Note: the PDK is modified. The flow below ran on ASAP7 with modified .lib files, in which the cells' delays, pin capacitances and power were randomly rescaled. The results are therefore not those of the original ASAP7. The other PDK files (.lef, .gds, wire RC) are unchanged.

===== src/rtl/adc_spi_if.sv =====
// adc_spi_if: 4-wire ADC serial link between initiator and responder
interface adc_spi_if;
  logic cs_n;
  logic sclk;
  logic din;
  logic dout;
  modport master (output cs_n, sclk, din, input dout);
  modport slave (input cs_n, sclk, din, output dout);
endinterface


===== src/rtl/adc_spi_responder.sv =====
// adc_spi_responder: ADC-side SPI responder returning the previously addressed channel sample
module adc_spi_responder #(
  parameter int DATA_W = 12,
  parameter int CH_W = 3,
  parameter int FRAME_BITS = 16,
  parameter int ADDR_LSB = 11
) (
  input  logic                         clk,
  input  logic                         rst,
  adc_spi_if.slave                     spi,
  input  logic [DATA_W*(2**CH_W)-1:0]  ch_data,
  output logic [CH_W-1:0]              cur_ch,
  output logic                         frame_done,
  output logic                         frame_err
);
  localparam int CNT_W = $clog2(FRAME_BITS) + 1;
  localparam int RX_W = ADDR_LSB + CH_W - 1;
  typedef enum logic [1:0] {IDLE, SHIFT, WAIT_CS} state_t;
  state_t state_q, state_d;
  logic [2:0] cs_q, cs_d, sclk_q, sclk_d;
  logic [1:0] din_q, din_d;
  logic [FRAME_BITS-1:0] tx_q, tx_d;
  logic [RX_W-1:0] rx_q, rx_d;
  logic [RX_W:0] rx_in;
  logic [CNT_W-1:0] rise_q, rise_d, fall_q, fall_d;
  logic [CH_W-1:0] cur_ch_q, cur_ch_d;
  logic dout_q, dout_d, done_q, done_d, err_q, err_d;
  logic cs_rise, cs_fall, sclk_rise, sclk_fall, last_rise;
  logic [FRAME_BITS-1:0] load_word;
  assign cs_rise = cs_q[1] & ~cs_q[2];
  assign cs_fall = ~cs_q[1] & cs_q[2];
  assign sclk_rise = sclk_q[1] & ~sclk_q[2];
  assign sclk_fall = ~sclk_q[1] & sclk_q[2];
  assign last_rise = sclk_rise && rise_q == CNT_W'(FRAME_BITS - 1);
  assign rx_in = {rx_q, din_q[1]};
  assign load_word = {{(FRAME_BITS-DATA_W){1'b0}}, ch_data[cur_ch_q*DATA_W +: DATA_W]};
  assign spi.dout = dout_q;
  assign cur_ch = cur_ch_q;
  assign frame_done = done_q;
  assign frame_err = err_q;
  // State register; synchronizers reset to idle pin levels so reset release creates no edges
  always_ff @(posedge clk or posedge rst) begin
    if (rst) begin
      state_q <= IDLE;
      cs_q <= '1;
      sclk_q <= '1;
      din_q <= '0;
      tx_q <= '0;
      rx_q <= '0;
      rise_q <= '0;
      fall_q <= '0;
      cur_ch_q <= '0;
      dout_q <= 1'b0;
      done_q <= 1'b0;
      err_q <= 1'b0;
    end else begin
      state_q <= state_d;
      cs_q <= cs_d;
      sclk_q <= sclk_d;
      din_q <= din_d;
      tx_q <= tx_d;
      rx_q <= rx_d;
      rise_q <= rise_d;
      fall_q <= fall_d;
      cur_ch_q <= cur_ch_d;
      dout_q <= dout_d;
      done_q <= done_d;
      err_q <= err_d;
    end
  end
  // Frame sequencing; a cs_n edge overrides any sclk edge seen in the same clk
  always_comb begin
    cs_d = {cs_q[1:0], spi.cs_n};
    sclk_d = {sclk_q[1:0], spi.sclk};
    din_d = {din_q[0], spi.din};
    state_d = state_q;
    tx_d = tx_q;
    rx_d = rx_q;
    rise_d = rise_q;
    fall_d = fall_q;
    cur_ch_d = cur_ch_q;
    dout_d = dout_q;
    done_d = 1'b0;
    err_d = 1'b0;
    case (state_q)
      IDLE: begin
        dout_d = 1'b0;
        if (cs_fall) begin
          state_d = SHIFT;
          tx_d = load_word;
          rx_d = '0;
          rise_d = '0;
          fall_d = '0;
          dout_d = load_word[FRAME_BITS-1];
        end
      end
      SHIFT: begin
        if (cs_rise) begin
          state_d = IDLE;
          dout_d = 1'b0;
          cur_ch_d = last_rise ? rx_in[ADDR_LSB +: CH_W] : cur_ch_q;
          done_d = last_rise;
          err_d = !last_rise;
        end else if (sclk_rise) begin
          rx_d = rx_in[RX_W-1:0];
          rise_d = rise_q + CNT_W'(1);
          if (last_rise) begin
            cur_ch_d = rx_in[ADDR_LSB +: CH_W];
            done_d = 1'b1;
            state_d = WAIT_CS;
          end
        end else if (sclk_fall) begin
          fall_d = (fall_q == CNT_W'(FRAME_BITS)) ? fall_q : fall_q + CNT_W'(1);
          if (fall_q != '0 && fall_q < CNT_W'(FRAME_BITS)) begin
            tx_d = tx_q << 1;
            dout_d = tx_q[FRAME_BITS-2];
          end
        end
      end
      WAIT_CS: begin
        if (cs_rise) begin
          state_d = IDLE;
          dout_d = 1'b0;
        end
      end
      default: state_d = IDLE;
    endcase
  end
endmodule


===== src/flat_wrapper.sv =====
// flat-port wrapper written by rule: the top's interface ports become plain ports
module adc_spi_responder_flat 
#(
  parameter int DATA_W = 12,
  parameter int CH_W = 3,
  parameter int FRAME_BITS = 16,
  parameter int ADDR_LSB = 11
)
  (clk, rst, ch_data, cur_ch, frame_done, frame_err, spi_cs_n, spi_sclk, spi_din, spi_dout);
  adc_spi_if spi_i ();
  input  logic clk;
  input  logic rst;
  input  logic [DATA_W*(2**CH_W)-1:0] ch_data;
  output logic [CH_W-1:0] cur_ch;
  output logic frame_done;
  output logic frame_err;
  input wire logic [$bits(spi_i.cs_n)-1:0] spi_cs_n;
  input wire logic [$bits(spi_i.sclk)-1:0] spi_sclk;
  input wire logic [$bits(spi_i.din)-1:0] spi_din;
  output wire logic [$bits(spi_i.dout)-1:0] spi_dout;
  assign spi_i.cs_n = spi_cs_n;
  assign spi_i.sclk = spi_sclk;
  assign spi_i.din = spi_din;
  assign spi_dout = spi_i.dout;
  adc_spi_responder #(.DATA_W(DATA_W), .CH_W(CH_W), .FRAME_BITS(FRAME_BITS), .ADDR_LSB(ADDR_LSB)) u_core (.clk(clk), .rst(rst), .spi(spi_i), .ch_data(ch_data), .cur_ch(cur_ch), .frame_done(frame_done), .frame_err(frame_err));
endmodule

===== config.mk =====
export PLATFORM = asap7
export DESIGN_NAME = adc_spi_responder_flat
export DESIGN_NICKNAME = d
export VERILOG_FILES = /design/src/rtl/adc_spi_if.sv /design/src/rtl/adc_spi_responder.sv /design/src/flat_wrapper.sv
export SDC_FILE = /design/constraint.sdc
export NUM_CORES = 1
export LEC_CHECK = 0
export ABC_AREA = 1
export BUFFER_PORTS_ARGS = -buffer_cell BUFx2_ASAP7_75t_R
export CAP_MARGIN = 20
export CELL_PAD_IN_SITES_DETAIL_PLACEMENT = 1
export CELL_PAD_IN_SITES_GLOBAL_PLACEMENT = 1
export CORE_AREA = 1 1 13.7 13.9
export CORNER = TC
export CTS_CLUSTER_SIZE = 24
export DETAILED_ROUTE_END_ITERATION = 16
export DIE_AREA = 0 0 14.7 14.9
export PLACE_DENSITY_LB_ADDON = 0.1
export SLEW_MARGIN = 40
export SYNTH_ARGS = -nofsm -noshare
export SYNTH_HDL_FRONTEND = slang
export SYNTH_SLANG_ARGS = --single-unit
export TC_NLDM_LIB_FILES = /design/modified/asap7sc7p5t_AO_RVT_TT_nldm_211120.lib /design/modified/asap7sc7p5t_INVBUF_RVT_TT_nldm_220122.lib /design/modified/asap7sc7p5t_OA_RVT_TT_nldm_211120.lib /design/modified/asap7sc7p5t_SIMPLE_RVT_TT_nldm_211120.lib /design/modified/asap7sc7p5t_SEQ_RVT_TT_nldm_220123.lib

===== constraint.sdc =====
# times in ps, capacitances in fF
create_clock -name clk -period 1300 [get_ports clk]
set_input_delay 195 -clock clk [delete_from_list [all_inputs] [get_ports clk]]
set_output_delay 195 -clock clk [all_outputs]
set_load 1 [all_outputs]

===== asap7_excerpts/config.mk =====
# Some lines of asap7/config.mk
# The design's config.mk overrides what is set with ?=.
export DONT_USE_CELLS          = *x1p*_ASAP7* *xp*_ASAP7*
export DONT_USE_CELLS          += SDF* ICG*
export IO_PLACER_H             ?= M4
export IO_PLACER_V             ?= M5
export MIN_ROUTING_LAYER       ?= M2
export MIN_CLK_ROUTING_LAYER   ?= M4
export MAX_ROUTING_LAYER       ?= M7

===== asap7_excerpts/tech.lef =====
# Some lines of asap7/lef/asap7_tech_1x_201209.lef
LAYER M1
  TYPE ROUTING ;
  DIRECTION VERTICAL ;
  PITCH 0.036 ;
  WIDTH 0.018 ;
END M1
LAYER M2
  TYPE ROUTING ;
  DIRECTION HORIZONTAL ;
  WIDTH 0.018 ;
  PITCH 0.045 0.036 ;
END M2
LAYER M3
  TYPE ROUTING ;
  DIRECTION VERTICAL ;
  PITCH 0.036 ;
  WIDTH 0.018 ;
END M3
LAYER M4
  TYPE ROUTING ;
  DIRECTION HORIZONTAL ;
  PITCH 0.048 ;
  WIDTH 0.024 ;
END M4
LAYER M5
  TYPE ROUTING ;
  DIRECTION VERTICAL ;
  PITCH 0.048 ;
  WIDTH 0.024 ;
END M5
LAYER M6
  TYPE ROUTING ;
  DIRECTION HORIZONTAL ;
  PITCH 0.064 ;
  WIDTH 0.032 ;
END M6
LAYER M7
  TYPE ROUTING ;
  DIRECTION VERTICAL ;
  PITCH 0.064 ;
  WIDTH 0.032 ;
  TYPE ROUTING ;
  DIRECTION VERTICAL ;
END M7
# Some lines of asap7/lef/asap7sc7p5t_28_R_1x_220121a.lef
SITE asap7sc7p5t
  CLASS CORE ;
  SIZE 0.054 BY 0.270 ;
END asap7sc7p5t

===== asap7_excerpts/setRC.tcl =====
# Some lines of asap7/setRC.tcl
# Resistance in kohm and capacitance in fF, per um of wire. Final timing uses extracted values instead.
set_layer_rc -layer M2 -resistance 4.62311E-02 -capacitance 1.84542E-01
set_layer_rc -layer M3 -resistance 3.63251E-02 -capacitance 1.53955E-01
set_layer_rc -layer M4 -resistance 2.03083E-02 -capacitance 1.89434E-01
set_layer_rc -layer M5 -resistance 1.93005E-02 -capacitance 1.71593E-01
set_layer_rc -layer M6 -resistance 1.18619E-02 -capacitance 1.76146E-01
set_layer_rc -layer M7 -resistance 1.25311E-02 -capacitance 1.47030E-01
set_wire_rc -signal -resistance 3.23151E-02 -capacitance 1.73323E-01
set_wire_rc -clock -resistance 5.13971E-02 -capacitance 1.44549E-01

===== asap7_excerpts/modified/cells.lib =====
/* Modified .lib (not the original ASAP7 values) */
/* Excerpt of the modified library that the flow read. Cells: for some kinds of gate, the type with
   the most instances after synthesis of the first run. It also covers part of the worst setup path
   after synthesis of the first run. Delay tables are given for some arcs of that path, cut to the
   rows and columns near its slews and loads. Further tables are examples, with their first few
   index points only. All files have the units and conditions of the first. Other cells, attributes
   and tables are omitted. */
/* /design/modified/asap7sc7p5t_AO_RVT_TT_nldm_211120.lib (modified) */
library (asap7sc7p5t_AO_RVT_TT_nldm_211120) {
  delay_model : table_lookup;
  capacitive_load_unit (1,ff);
  leakage_power_unit : "1pW";
  time_unit : "1ps";
  voltage_unit : "1V";
  nom_voltage : 0.7;
  lu_table_template (delay_template_7x7_x1) {
    variable_1 : input_net_transition;
    variable_2 : total_output_net_capacitance;
  }
  cell (AO21x1_ASAP7_75t_R) {
    area : 0.08748;
    leakage_power () {
      value : 70.3731;
    }
    pin (Y) {
      direction : output;
      function : "(A1 * A2) + (B)";
      timing () {
        related_pin : "A1";
        timing_sense : positive_unate;
        timing_type : combinational;
        cell_rise (delay_template_7x7_x1) {
          index_1 ("5, 10, 20");
          index_2 ("0.72, 1.44, 2.88");
          values ( \
            "21.2039, 25.3657, 32.9281", \
            "22.6128, 26.7726, 34.3281", \
            "25.2009, 29.3651, 36.9359" \
          );
        }
      }
    }
    pin (A1) {
      direction : input;
      capacitance : 0.633868;
    }
    pin (A2) {
      direction : input;
      capacitance : 0.649823;
    }
    pin (B) {
      direction : input;
      capacitance : 0.65064;
    }
  }
}
/* /design/modified/asap7sc7p5t_INVBUF_RVT_TT_nldm_220122.lib (modified) */
library (asap7sc7p5t_INVBUF_RVT_TT_nldm_211120) {
  lu_table_template (delay_template_7x7_x1) {
    variable_1 : input_net_transition;
    variable_2 : total_output_net_capacitance;
  }
  cell (BUFx2_ASAP7_75t_R) {
    area : 0.0729;
    leakage_power () {
      value : 79.1271;
    }
    pin (Y) {
      direction : output;
      function : "A";
    }
    pin (A) {
      direction : input;
      capacitance : 0.406052;
    }
  }
  cell (BUFx3_ASAP7_75t_R) {
    area : 0.08748;
    pin (Y) {
      direction : output;
      function : "A";
      timing () {
        related_pin : "A";
        timing_sense : positive_unate;
        timing_type : combinational;
        cell_rise (delay_template_7x7_x1) {
          index_1 ("10, 20, 40");
          index_2 ("1.44, 2.88, 5.76, 11.52, 23.04");
          values ( \
            "25.8331, 29.4497, 35.8199, 47.726, 70.9218", \
            "30.8029, 34.3836, 40.7111, 52.4894, 75.6937", \
            "38.6969, 42.3842, 48.8175, 60.7443, 83.9238" \
          );
        }
        cell_fall (delay_template_7x7_x1) {
          index_1 ("20, 40, 80");
          index_2 ("1.44, 2.88");
          values ( \
            "33.254, 36.597", \
            "42.6252, 46.142", \
            "55.571, 59.3545" \
          );
        }
      }
    }
    pin (A) {
      direction : input;
      capacitance : 0.478488;
    }
  }
  cell (INVx1_ASAP7_75t_R) {
    area : 0.04374;
    leakage_power () {
      value : 23.533;
    }
    pin (Y) {
      direction : output;
      function : "!A";
    }
    pin (A) {
      direction : input;
      capacitance : 0.477345;
    }
  }
  cell (INVx2_ASAP7_75t_R) {
    area : 0.05832;
    pin (Y) {
      direction : output;
      function : "!A";
      timing () {
        related_pin : "A";
        timing_sense : negative_unate;
        timing_type : combinational;
        cell_rise (delay_template_7x7_x1) {
          index_1 ("10, 20");
          index_2 ("1.44, 2.88");
          values ( \
            "13.8265, 18.683", \
            "18.4881, 24.7481" \
          );
        }
      }
    }
    pin (A) {
      direction : input;
      capacitance : 0.918464;
    }
  }
}
/* /design/modified/asap7sc7p5t_OA_RVT_TT_nldm_211120.lib (modified) */
library (asap7sc7p5t_OA_RVT_TT_nldm_211120) {
  lu_table_template (delay_template_7x7_x1) {
    variable_1 : input_net_transition;
    variable_2 : total_output_net_capacitance;
  }
  power_lut_template (power_template_7x7_x1) {
    variable_1 : input_transition_time;
    variable_2 : total_output_net_capacitance;
  }
  cell (OAI21x1_ASAP7_75t_R) {
    area : 0.11664;
    leakage_power () {
      value : 74.2451;
    }
    pin (Y) {
      direction : output;
      function : "(!A1 * !A2) + (!B)";
      timing () {
        related_pin : "A1";
        timing_sense : negative_unate;
        timing_type : combinational;
        cell_rise (delay_template_7x7_x1) {
          index_1 ("5, 10, 20");
          index_2 ("0.72, 1.44, 2.88");
          values ( \
            "13.4311, 17.1358, 24.4884", \
            "15.4032, 19.1451, 26.5441", \
            "19.4938, 23.4299, 30.8546" \
          );
        }
      }
      internal_power () {
        related_pin : "B";
        when : "(!A1 * A2)";
        rise_power (power_template_7x7_x1) {
          index_1 ("5, 10");
          index_2 ("0.72, 1.44");
          values ( \
            "0.486223, 0.491445", \
            "0.47206, 0.481518" \
          );
        }
      }
    }
    pin (A1) {
      direction : input;
      capacitance : 0.923292;
    }
    pin (A2) {
      direction : input;
      capacitance : 0.790573;
    }
    pin (B) {
      direction : input;
      capacitance : 1.03807;
    }
  }
}
/* /design/modified/asap7sc7p5t_SIMPLE_RVT_TT_nldm_211120.lib (modified) */
library (asap7sc7p5t_SIMPLE_RVT_TT_nldm_211120) {
  lu_table_template (delay_template_7x7_x1) {
    variable_1 : input_net_transition;
    variable_2 : total_output_net_capacitance;
  }
  power_lut_template (power_template_7x7_x1) {
    variable_1 : input_transition_time;
    variable_2 : total_output_net_capacitance;
  }
  cell (AND2x2_ASAP7_75t_R) {
    area : 0.08748;
    leakage_power () {
      value : 104.85;
    }
    pin (Y) {
      direction : output;
      function : "(A * B)";
      timing () {
        related_pin : "A";
        timing_sense : positive_unate;
        timing_type : combinational;
        cell_rise (delay_template_7x7_x1) {
          index_1 ("5, 10");
          index_2 ("1.44, 2.88");
          values ( \
            "23.9384, 28.3526", \
            "25.4305, 29.8314" \
          );
        }
      }
    }
    pin (A) {
      direction : input;
      capacitance : 0.497826;
    }
    pin (B) {
      direction : input;
      capacitance : 0.542112;
    }
  }
  cell (NAND2x1_ASAP7_75t_R) {
    area : 0.08748;
    leakage_power () {
      value : 50.1795;
    }
    pin (Y) {
      direction : output;
      function : "(!A) + (!B)";
      timing () {
        related_pin : "A";
        timing_sense : negative_unate;
        timing_type : combinational;
        cell_rise (delay_template_7x7_x1) {
          index_1 ("5, 10, 20");
          index_2 ("0.72, 1.44, 2.88");
          values ( \
            "13.0751, 16.81, 24.0947", \
            "15.2365, 19.094, 26.3544", \
            "19.8459, 23.6307, 30.981" \
          );
        }
      }
      internal_power () {
        related_pin : "B";
        rise_power (power_template_7x7_x1) {
          index_1 ("5, 10, 20");
          index_2 ("0.72, 1.44");
          values ( \
            "0.259819, 0.270155", \
            "0.249598, 0.257695", \
            "0.239486, 0.245647" \
          );
        }
      }
    }
    pin (A) {
      direction : input;
      capacitance : 0.831754;
    }
    pin (B) {
      direction : input;
      capacitance : 0.831878;
    }
  }
  cell (NOR2x1_ASAP7_75t_R) {
    area : 0.08748;
    leakage_power () {
      value : 60.7265;
    }
    pin (Y) {
      direction : output;
      function : "(!A * !B)";
      timing () {
        related_pin : "A";
        timing_sense : negative_unate;
        timing_type : combinational;
        cell_rise (delay_template_7x7_x1) {
          index_1 ("5, 10");
          index_2 ("0.72, 1.44, 2.88");
          values ( \
            "11.0154, 14.3454, 20.9054", \
            "12.8, 16.1562, 22.7504" \
          );
        }
      }
    }
    pin (A) {
      direction : input;
      capacitance : 1.1015;
    }
    pin (B) {
      direction : input;
      capacitance : 1.1189;
    }
  }
  cell (OR3x1_ASAP7_75t_R) {
    area : 0.08748;
    leakage_power () {
      value : 44.4539;
    }
    pin (Y) {
      direction : output;
      function : "(A) + (B) + (C)";
      timing () {
        related_pin : "A";
        timing_sense : positive_unate;
        timing_type : combinational;
        cell_rise (delay_template_7x7_x1) {
          index_1 ("5, 10");
          index_2 ("0.72, 1.44");
          values ( \
            "15.3004, 18.8197", \
            "17.2275, 20.7401" \
          );
        }
      }
    }
    pin (A) {
      direction : input;
      capacitance : 0.573764;
    }
    pin (B) {
      direction : input;
      capacitance : 0.53647;
    }
    pin (C) {
      direction : input;
      capacitance : 0.536748;
    }
  }
  cell (TIEHIx1_ASAP7_75t_R) {
    area : 0.04374;
    leakage_power () {
      value : 0.377038;
    }
    pin (H) {
      direction : output;
      function : "1";
    }
  }
  cell (XOR2x2_ASAP7_75t_R) {
    area : 0.16038;
    leakage_power () {
      value : 107.683;
    }
    pin (Y) {
      direction : output;
      function : "(A * !B) + (!A * B)";
      timing () {
        related_pin : "A";
        timing_sense : positive_unate;
        timing_type : combinational;
        when : "!B";
        cell_rise (delay_template_7x7_x1) {
          index_1 ("5, 10, 20");
          index_2 ("1.44, 2.88");
          values ( \
            "30.9084, 36.1503", \
            "32.527, 37.7654", \
            "35.5282, 40.7422" \
          );
        }
      }
    }
    pin (A) {
      direction : input;
      capacitance : 0.966879;
    }
    pin (B) {
      direction : input;
      capacitance : 1.02063;
    }
  }
}
/* /design/modified/asap7sc7p5t_SEQ_RVT_TT_nldm_220123.lib (modified) */
library (asap7sc7p5t_SEQ_RVT_TT_nldm_220123) {
  lu_table_template (delay_template_7x7) {
    variable_1 : input_net_transition;
    variable_2 : total_output_net_capacitance;
  }
  power_lut_template (passive_power_template_7x1) {
    variable_1 : input_transition_time;
  }
  cell (DFFASRHQNx1_ASAP7_75t_R) {
    area : 0.37908;
    leakage_power () {
      value : 170.247;
    }
    pin (QN) {
      direction : output;
      function : "IQN";
      timing () {
        related_pin : "CLK";
        timing_sense : non_unate;
        timing_type : rising_edge;
        cell_fall (delay_template_7x7) {
          index_1 ("5, 10, 20");
          index_2 ("0.72, 1.44, 2.88");
          values ( \
            "57.5479, 63.9463, 73.9377", \
            "59.4306, 65.8437, 75.8399", \
            "63.1237, 69.5386, 79.5368" \
          );
        }
      }
    }
    pin (CLK) {
      direction : input;
      capacitance : 0.523076;
      internal_power () {
        when : "(!D * !RESETN * !SETN * !QN)";
        rise_power (passive_power_template_7x1) {
          index_1 ("5, 10, 20");
          values ( \
            "0.234972, 0.232415, 0.228121" \
          );
        }
      }
    }
    pin (D) {
      direction : input;
      capacitance : 0.634697;
    }
    pin (RESETN) {
      direction : input;
      capacitance : 0.835963;
    }
    pin (SETN) {
      direction : input;
      capacitance : 1.21978;
    }
    ff (IQN,IQNN) {
      clear : "!SETN";
      clocked_on : "CLK";
      next_state : "!D";
      preset : "!RESETN";
    }
  }
}

The following results are with the modified .lib, not the original.
## Yosys cells after proc, flatten, opt, wreduce, memory -nomap -nowiden

Cells that the tools add are included.
Widths: inputs -> output; s select.

- Register bits after elaboration: 54
- Latch bits: 0
- Bits in writable memories: 0
- Bits in read-only memories: 0
- Bits of input ports: 101
- Output and inout port bits: 6
- Memories kept: 0

- Add/subtract/negate cells: 2
- Multiply operators: 1
- Div/mod/pow operators: 0
- Magnitude comparators: 1
- Eq/ne operators: 17
- Shift-type cells: 1
- Multiplexer cells: 40
- Bitwise logic cells: 8
- Reductions and logical operators: 14

Operators with widths:

| cell | count |
|---|---|
| $shiftx 96x8->12 | 1 |
| $mux 15 | 5 |
| $mux 13 | 3 |
| $mux 5 | 7 |
| $pmux 15 s2 | 1 |
| $pmux 13 s2 | 1 |
| $pmux 5 s2 | 2 |
| $ne 3x1->1 const B | 4 |
| $reduce_and 6->1 | 2 |
| $mux 1 | 11 |
| $add 5x1->5 const B | 2 |
| $mux 2 | 5 |
| $ne 2x1->1 const B | 5 |
| $mux 3 | 3 |
| $reduce_and 4->1 | 2 |
| $ne 2x2->1 const B | 3 |
| $pmux 2 s3 | 1 |
| $eq 5x4->1 const B | 1 |
| $eq 5x5->1 const B | 1 |
| $lt 5x5->1 const B | 1 |
| $mul 3x2->5 const B | 1 |
| $reduce_and 5->1 | 1 |
| $reduce_bool 5->1 | 1 |
| $and 1x1->1 | 4 |
| 11 further kinds | 16 |

## Logic depth before layout (Yosys ltp)

Gate-level depths: netlist of the first run.

- Word-level depth: 7
- Depth in mapped cells: 9
- Mapped depth without buffers: 7

## Worst setup path after synthesis of the first run

Ideal clock, no wire load.

- Kind: register -> output
- From: reg u_core.cur_ch_q[0], in the netlist u_core.cur_ch[0]
- To: out cur_ch[0]
- Arrival: 200.1 ps
- Data required time: 1105.0 ps
- Slack: 904.9 ps
- Stages on the path, launching flop included: 5
- Buffers on the path: 3
- Path through: DFFASRHQNx1 -> BUFx3 -> INVx2 -> BUFx3 -> BUFx3

RTL lines:

| what | RTL line | RTL |
|---|---|---|
| start: declaration | adc_spi_responder.sv:26 | `logic [CH_W-1:0] cur_ch_q, cur_ch_d;` |
| start signal: assignment | adc_spi_responder.sv:65 | `cur_ch_q <= cur_ch_d;` |
| end: declaration | flat_wrapper.sv:14 | `output logic [CH_W-1:0] cur_ch;` |

No word-level cell between the ends.

## Final worst setup path of the first run

- From: reg u_core.cur_ch_q[2], in the netlist u_core.cur_ch[2]
- To: out cur_ch[2]

No word-level cell between the ends.

## Use of the excerpt's cells after synthesis of the first run

Cells by type:

| library cell | count | area (um^2) |
|---|---|---|
| NAND2x1 | 101 | 8.835 |
| OAI21x1 | 86 | 10.031 |
| INVx1 | 62 | 2.712 |
| NOR2x1 | 56 | 4.899 |
| DFFASRHQNx1 | 54 | 20.470 |
| AND2x2 | 26 | 2.274 |
| AO21x1 | 22 | 1.925 |
| BUFx2 | 19 | 1.385 |
| BUFx3 | 7 | 0.612 |
| INVx2 | 7 | 0.408 |
| OR3x1 | 2 | 0.175 |
| XOR2x2 | 1 | 0.160 |
| TIEHIx1 | 1 | 0.044 |
| other types (14) | 59 | 7.713 |
| total | 503 | 61.644 |

## Cell delays on the worst setup path before layout of the first run

Ideal clock, no wire load.

- Kind: register -> output
- Clock arrival at the launching flip-flop: 0.0 ps

Arcs:

| library cell | timing arc | transitions | input transition (ps) | output load (fF) | cell delay (ps) | arrival at the output (ps) |
|---|---|---|---|---|---|---|
| DFFASRHQNx1 | CLK to QN | rise to fall | 0.0 | 0.48 | 53.5 | 53.5 |
| BUFx3 | A to Y | fall to fall | 20.9 | 2.61 | 36.4 | 89.9 |
| INVx2 | A to Y | fall to rise | 16.4 | 1.70 | 17.8 | 107.8 |
| BUFx3 | A to Y | rise to rise | 19.8 | 5.35 | 39.7 | 147.5 |
| BUFx3 | A to Y | rise to rise | 30.1 | 9.52 | 52.6 | 200.1 |

- Arrival: 200.1 ps
- Data required time: 1105.0 ps
- Slack: 904.9 ps

The following results are with the modified .lib, not the original.
==> results of run 1 <==
==> state kept, by name, summed over array words and instances, names as in the netlist <==
name	count
u_core.tx_q	15
u_core.state_q	2
u_core.sclk_q	3
u_core.cs_q	3
u_core.frame_err	1
u_core.din_q	2
u_core.cur_ch	3
u_core.spi.dout	1
u_core.fall_q	5
u_core.frame_done	1
u_core.rise_q	5
u_core.rx_q	13
==> synthesized netlist by cell type, drive strengths merged <==
cell type | instances | share of area, %
OAI22 | 13 | 3.1
NOR2 | 57 | 8.2
OR4 | 1 | 0.17
AND4 | 1 | 0.17
XOR2 | 1 | 0.26
DFFASRHQN | 54 | 33
AND2 | 26 | 3.7
OR3 | 2 | 0.28
AND3 | 13 | 1.8
OR2 | 1 | 0.14
OA21 | 2 | 0.33
NAND2 | 105 | 15
AO21 | 22 | 3.1
NAND3 | 16 | 4.2
AOI21 | 2 | 0.38
TIEHI | 1 | 0.071
OAI21 | 86 | 16
NOR3 | 1 | 0.26
BUF | 29 | 3.9
INV | 70 | 5.2
==> report_power, final <==
| group | internal (mW) | switching [mW] | total, mW |
|---|---|---|---|
| Clock | 0.0108 | 0.0177 | 0.0285 |
| Sequential | 0.0424 | 0.00721 | 0.0496 |
| Combinational | 0.0281 | 0.0358 | 0.0640 |
| Total | 0.0814 | 0.0607 | 0.142 |
==> routing by layer <==
metal / wire length [um] / share of wire (%) / vias to the layer above / GRT usage, %
M2: 543 / 39 / 2446 / 17.5
M5: 84 / 6.0 / 0 / 3.20
M6: 0 / 0 / 0 / 0
M7: 0 / 0 / - / 0
M3: 655 / 47 / 188 / 15.2
M1: - / - / 1826 / -
M4: 113 / 8.1 / 83 / 3.29
==> worst max path at each step <==
| stage | endpoint | depth (start not counted) |
|---|---|---|
| floorplan | u_core.cs_q[0] | 1 |
| global placement | cur_ch[1] | 3 |
| detailed placement | cur_ch[1] | 3 |
| CTS | cur_ch[1] | 3 |
| global route | cur_ch[2] | 2 |
| finish | cur_ch[2] | 2 |
==> cell families after synthesis <==
kind of cell,count (synthesis)
simple gates,223
xor+xnor,1
flops,54
other cells,1
compound gates,125
buf+inv,99
==> layout make-up <==
| cell class | instances | area, um2 | share of cell area [%] |
|---|---|---|---|
| tie | 54 | 2.36 | 3.14 |
| inverter | 70 | 3.27 | 4.34 |
| tap | 94 | 2.74 | 3.64 |
| clock inverter | 2 | 0.219 | 0.291 |
| sequential | 54 | 20.5 | 27.2 |
| clock buffer | 6 | 0.627 | 0.833 |
| timing repair buffer | 118 | 10.0 | 13.3 |
| multi-input combinational | 349 | 35.5 | 47.2 |
==> results.md, run 1 <==
- Worst-Margin Slew: roughly 180 ps
- CP Max Fanout: 14
- Drt pass-1 iters: 4
- Grt total ovfl: 0
- Die height: 14.9 um
- Initial DRC count: 93
- Die area: 219 um2
- Commonest cells after routing, fill and taps aside: BUFx2 (106), NAND2x1 (101), OAI21x1 (86)
- Share of layout cells above drive strength 1: around a quarter
- Max-slew violations: 0
- Post-route setup slack: around 660 ps
- Critical path endpoint category: output port
- H-tree levels: 2
- CTS tree: built
- Final min period: around 640 ps
- Bufs and invs on worst path: 2
- Synthesized area per cell: between 0.1 and 0.15 um2
- Status: finished, final reports clean
- Crit-path max cell delay: about 140 ps
- DIE WIDTH: 14.7 um
- Post-Synthesis Cells: between 500 and 600
- Fin. Hold Viols: 0
- XOR/XNOR Fraction of Synth Area: less than 1%
- Vias per cell: between 6 and 7
- Post-CTS Setup Bufs: 0
- Most common cell after layout, fill and taps aside: BUFx2
- Slowest cell on the critical path: DFFASRHQNx1
- Compound-cell area share of the yosys netlist: a little under a quarter
- GP Congestion: between 0.5 and 0.6
- Yosys reg bits: 54
- CTS root buffer: BUFx4
- Inserted Diodes: 0
- Cell family contributing the most delay on the critical path: buffers and inverters
- GRT Util Overall: about 8.0%
- Area of the core: 160 um2
- FF-to-FF Start: u_core.state_q[1]
- WL/cell: around 1.9 um
- Unique cell type count in the Yosys netlist: 27
- Largest net degree at the start of global routing: 50
- Fillers: 1128
- Worst-skew pair later-pin latency: between 90 and 100 ps
- Crit path from: u_core.cur_ch[2]
- Total number of vias: around 4500
- Slew HR: a little over two fifths
- Hold Path End: u_core.cs_q[1]
- Maxcap violations: 0
- RSZ-0062 raised after global routing: false
- Worst Path Arrival: ~440 ps
- Io pins: between 100 and 150
- PortBufs: about 110
- Post-synthesis adder-cell area fraction: 0%
- Total Power: 0.142 mW
- Reg2reg setup slack: ~800 ps
- Required @ worst endpoint: between 1000 and 1500 ps
- Starting density of the core: 38.4%
- Hold_buf cts: 0
- Layout area overhead: 22.0%
- Worst r2r path cells: 7
- DRC Markers: 0
- Tcrit/Tclk final: around half
- Place WS: 762 ps
- Dpl cells: 731
- Row cnt: 47
- Final Core Density: between 40% and 50%
- Syn Std Cell Area: 61.6 um2
- Reg clk slew, reported paths: ~47 ps
- Simple-Gate Fraction of Synth Area: between 30% and 40%
- Worst hold slack: 54.8 ps
- Hold Startpoint: u_core.cs_q[0]
- DP Wirelength: about 1100 um
- Routed Antenna Nets: 0
- PwrDens: roughly 1900 nW/um2
- Worst Hold Class: register to register
- Sequential share of the synthesized area: around 33%
- Clock sinks: 54
- Total wire length: approximately 1400 um
- Cell Area, Placed: roughly 72 um2
- Critical-path cell list: INVx2 -> BUFx2
- Synth warnings: 1
- Max clock buf depth: 2
- Max VDD drop: just under 0.0006 V
- Critical Path Start Type: register
- CP Class: register to output port
- Number of global-route vias before repair: 4663
- First-pass GRT wire length: between 2000 and 2500 um
- Hold Path Depth: 1
- Post-Route Skew: about 7.4 ps
- Reg2reg end: u_core.rx_q[4]
- Resized Gates After CTS: 0
- Final non-filler cell area: ~75 um2
- Setup TNS: 0 ps
- TritonCTS Buffers: 5
- # setup viols final: 0
- Fin nets: 753
- Leakage power: roughly 32 nW
- Fmax: 1.57 GHz
- Post-Layout Cell Count: 747
- Largest family of logic cells by synthesized area: simple AND/OR/NAND/NOR gates
No activity file was read; power rests on OpenSTA's default activity.
==> run 2: changes to the inputs <==
Settings changed: ABC_AREA 1 to 0, CORE_AREA 1 1 13.7 13.9 to 1 1 13 13.2, DIE_AREA 0 0 14.7 14.9 to 0 0 14 14.2.
Clock period 1300 ps to 570 ps, I/O delays scaled along.
The following results are with the modified .lib, not the original.
==> results.md, run 2 <==
- Ranking of synthesized cells by area: DFFASRHQNx1 (38%), OA211x2 (11%), NAND2x1 (9.7%) (was DFFASRHQNx1 (33%), OAI21x1 (16%), NAND2x1 (14%))
- DRC Markers: 0 (unchanged)
- H-tree levels: 2 (unchanged)
- Int Power: 0.163 mW (was 0.0814 mW)
- Critical Path Start Type: register (unchanged)
- Synthesized area per cell: 0.128 um2 (was 0.123 um2)
- Unique cell type count in the Yosys netlist: 34 (was 27)
- Commonest cells in the netlist: INVx1 (71), NAND2x1 (59), DFFASRHQNx1 (54) (was NAND2x1 (101), OAI21x1 (86), INVx1 (62))
- Die height: 14.2 um (was 14.9 um)
- Leakage power: 25.8 nW (was 32.2 nW)
- Status: finished, final reports clean (unchanged)
- Switching Fraction: 38.6% (was 42.7%)
- Max clock buf depth: 2 (unchanged)
- CP Max Fanout: 13 (was 14)
- Clock sinks: 54 (unchanged)
- CP Class: register to output port (unchanged)
- Row cnt: 44 (was 47)
- Fin. Hold Viols: 0 (unchanged)
- Initial DRC count: 115 (was 93)
- PortBufs: 106 (unchanged)
- Critical path endpoint category: output port (unchanged)
- Vias per cell: 6.46 (was 6.08)
- Total wire length: 1270 um (was 1400 um)
- Most flops, register: u_core.tx_q (unchanged)
- Slew HR: 43.7% (was 43.4%)
- TritonCTS Buffers: 5 (unchanged)
- Area of the core: 142 um2 (was 160 um2)
- GRT Util Overall: 7.79% (was 7.98%)
- Clock Power Share: 23.6% (was 20.1%)
- Post-Route Skew: 7.09 ps (was 7.43 ps)
- Flop pwr share: 41.2% (was 34.9%)
- Post-synth ARST share: 100% (unchanged)
- Total number of vias: 4242 (was 4543)
- Most numerous cell in the Yosys netlist: INVx1 (was NAND2x1)
- Io pins: 107 (unchanged)
- # setup viols final: 0 (unchanged)
- CTS tree: built (unchanged)
- Starting density of the core: 37.5% (was 38.4%)
- Max-slew violations: 0 (unchanged)
- DP Wirelength: 1000 um (was 1120 um)
- Syn Std Cell Area: 53.2 um2 (was 61.6 um2)
- Reg clk slew, reported paths: 50 ps (was 47 ps)
- Fillers: 1000 (was 1128)
- Largest net degree at the start of global routing: 41 (was 50)
- Logic pwr share: 35.3% (was 45.0%)
- Post-Synthesis Cells: 415 (was 503)
- Post-CTS Setup Bufs: 0 (unchanged)
- Layout area overhead: 23.6% (was 22.0%)
- Fmax: between 2 and 2.5 GHz
- Synth warnings: 1 (unchanged)
- Grt total ovfl: 0 (unchanged)
- PwrDens: 4040 nW/um2 (was 1890 nW/um2)
- Die area: 199 um2 (was 219 um2)
- Worst-Margin Slew: 180 ps (was 181 ps)
- Share of layout cells above drive strength 1: 36.0% (was 26.0%)
- Commonest cells after routing, fill and taps aside: BUFx2 (109), INVx1 (69), NAND2x1 (59) (was BUFx2 (106), NAND2x1 (101), OAI21x1 (86))
- Post-route setup slack: 73.8 ps (was 665 ps)
- Fin nets: 669 (was 753)
- Final min period: 496 ps
- Setup TNS: 0 ps (unchanged)
- Most common cell after layout, fill and taps aside: BUFx2 (unchanged)
- DIE WIDTH: 14 um (was 14.7 um)
- Required @ worst endpoint: 485 ps (was 1105 ps)
- Routed Antenna Nets: 0 (unchanged)
- Maxcap violations: 0 (unchanged)
- Largest register FFs: 15 (unchanged)
- CTS root buffer: BUFx4 (unchanged)
- Drt pass-1 iters: 4 (unchanged)
- Worst Path Arrival: 411 ps (was 440 ps)
- Area leader, netlist: DFFASRHQNx1 (unchanged)
- Tcrit/Tclk final: 87.1%
- Commonest register cell after synthesis: DFFASRHQNx1 (unchanged)
- Worst-skew pair later-pin latency: 94 ps (about the same)
- GP Congestion: 0.558 (was 0.538)
- Place WS: 170 ps (was 762 ps)
- Number of global-route vias before repair: 4285 (was 4663)
- Yosys reg bits: 54 (unchanged)
- Worst Hold Class: input port to async pin (was register to register)
- Max VDD drop: 0.00120 V (was 0.000593 V)
- Switch Pwr: 0.102 mW (was 0.0607 mW)
- First-pass GRT wire length: 1990 um (was 2250 um)
- Inserted Diodes: 0 (unchanged)
- Biggest regs: u_core.tx_q: 15 flops, u_core.rx_q: 13 flops (unchanged)
- RSZ-0062 raised after global routing: false (unchanged)
- WL/cell: 1.94 um (was 1.87 um)
- Share of the synthesized area in the top cell type: 38.5% (was 33.2%)
- Sequential share of the synthesized area: 38.5% (was 33.2%)
run 2: cell count changes after synthesis, sizes merged, moves of 3 or more:
cell,change
AO32,+3
OA21,+3
OAI21,-69
INV,+6
NAND3,-15
OR3,+40
AND2,-21
OR4,+3
AND4,+4
NAND2,-46
NOR2,-53
OA211,+48
run 2: power by group through the flow:
stage	sequential [mW]	clock, mW	combinational (mW)
after floorplan	0.109	0	0.0775
final	0.109	0.0625	0.0935
after detailed placement	0.112	0	0.0907
after CTS	0.109	0.0634	0.0913
after global routing	0.111	0.0669	0.0987
after global placement	0.112	0	0.0881
run 2: kinds of logic (layout without fill, tap and decap cells):
| family | Yosys count | in the layout | share of synthesized area (%) |
|---|---|---|---|
| fa+ha+maj | 2 | 2 | 0.494 |
| flops | 54 | 54 | 38.5 |
| xor+xnor | 1 | 1 | 0.302 |
| simple gates | 135 | 135 | 22.7 |
| compound gates | 116 | 116 | 25.5 |
| other cells | 1 | 54 | 0.0823 |
| buf+inv | 106 | 207 | 12.4 |
run 2: cell type report:
class                           count  area, um2  area share (%)
Clock buffer                        5      0.510           0.776
Clock inverter                      3      0.496           0.754
Inverter                           76       3.56            5.41
Multi-Input combinational cell    254       26.0            39.6
Sequential cell                    54       20.5            31.1
Tap cell                           88       2.57            3.90
Tie cell                           54       2.36            3.59
Timing Repair Buffer              123       9.72            14.8
run 2: worst paths after layout:
path / from / endpoint / slack, ps / depth (start not counted)
worst max-delay path: u_core.cur_ch[2] / cur_ch[2] / 74 / 4
worst min-delay path: rst / u_core.rx_q[10] / 11 / 2
worst max register to register: u_core.cur_ch[0] / u_core.tx_q[2] / 163 / 6
worst min register to register: u_core.sclk_q[0] / u_core.sclk_q[1] / 56 / 1
max in group asynchronous: rst / u_core.tx_q[4] / 410 / 4
min in group clk: spi_din / u_core.din_q[0] / 15 / 2
run 2: through the flow:
step                      cell area [um2]  utilization (%)  hold slack, ps  power [mW]  std cells
after floorplan                      55.5                -            56.7       0.187        468
after global placement               63.4             44.7            57.8       0.200        638
after detailed placement             63.9             45.0            58.5       0.203        642
after CTS                            65.1             45.9            12.8       0.264        653
after global routing                 65.7             46.4            5.50       0.277        657
final                                65.7             46.4            10.5       0.265        657
run 2: routing by layer:
metal	up-vias	part of all wire [%]	track usage [%]	wire length, um
M1	1660	-	-	-
M5	2	7.4	3.20	94
M4	79	8.6	3.13	110
M7	-	0	0	0
M6	0	0	0	0
M3	203	46	15.0	587
M2	2298	38	16.9	481
run 2: worst max-delay path, stage by stage (launching register included):
cell         delay (ps)
DFFASRHQNx1         125
INVx1                56
BUFx3                59
BUFx4f               41
BUFx2                37
run 2: what timing repair did:
action,CTS,global route
gates resized for setup,0,0
endpoints found under the hold margin,3,0
hold buffers,3,0
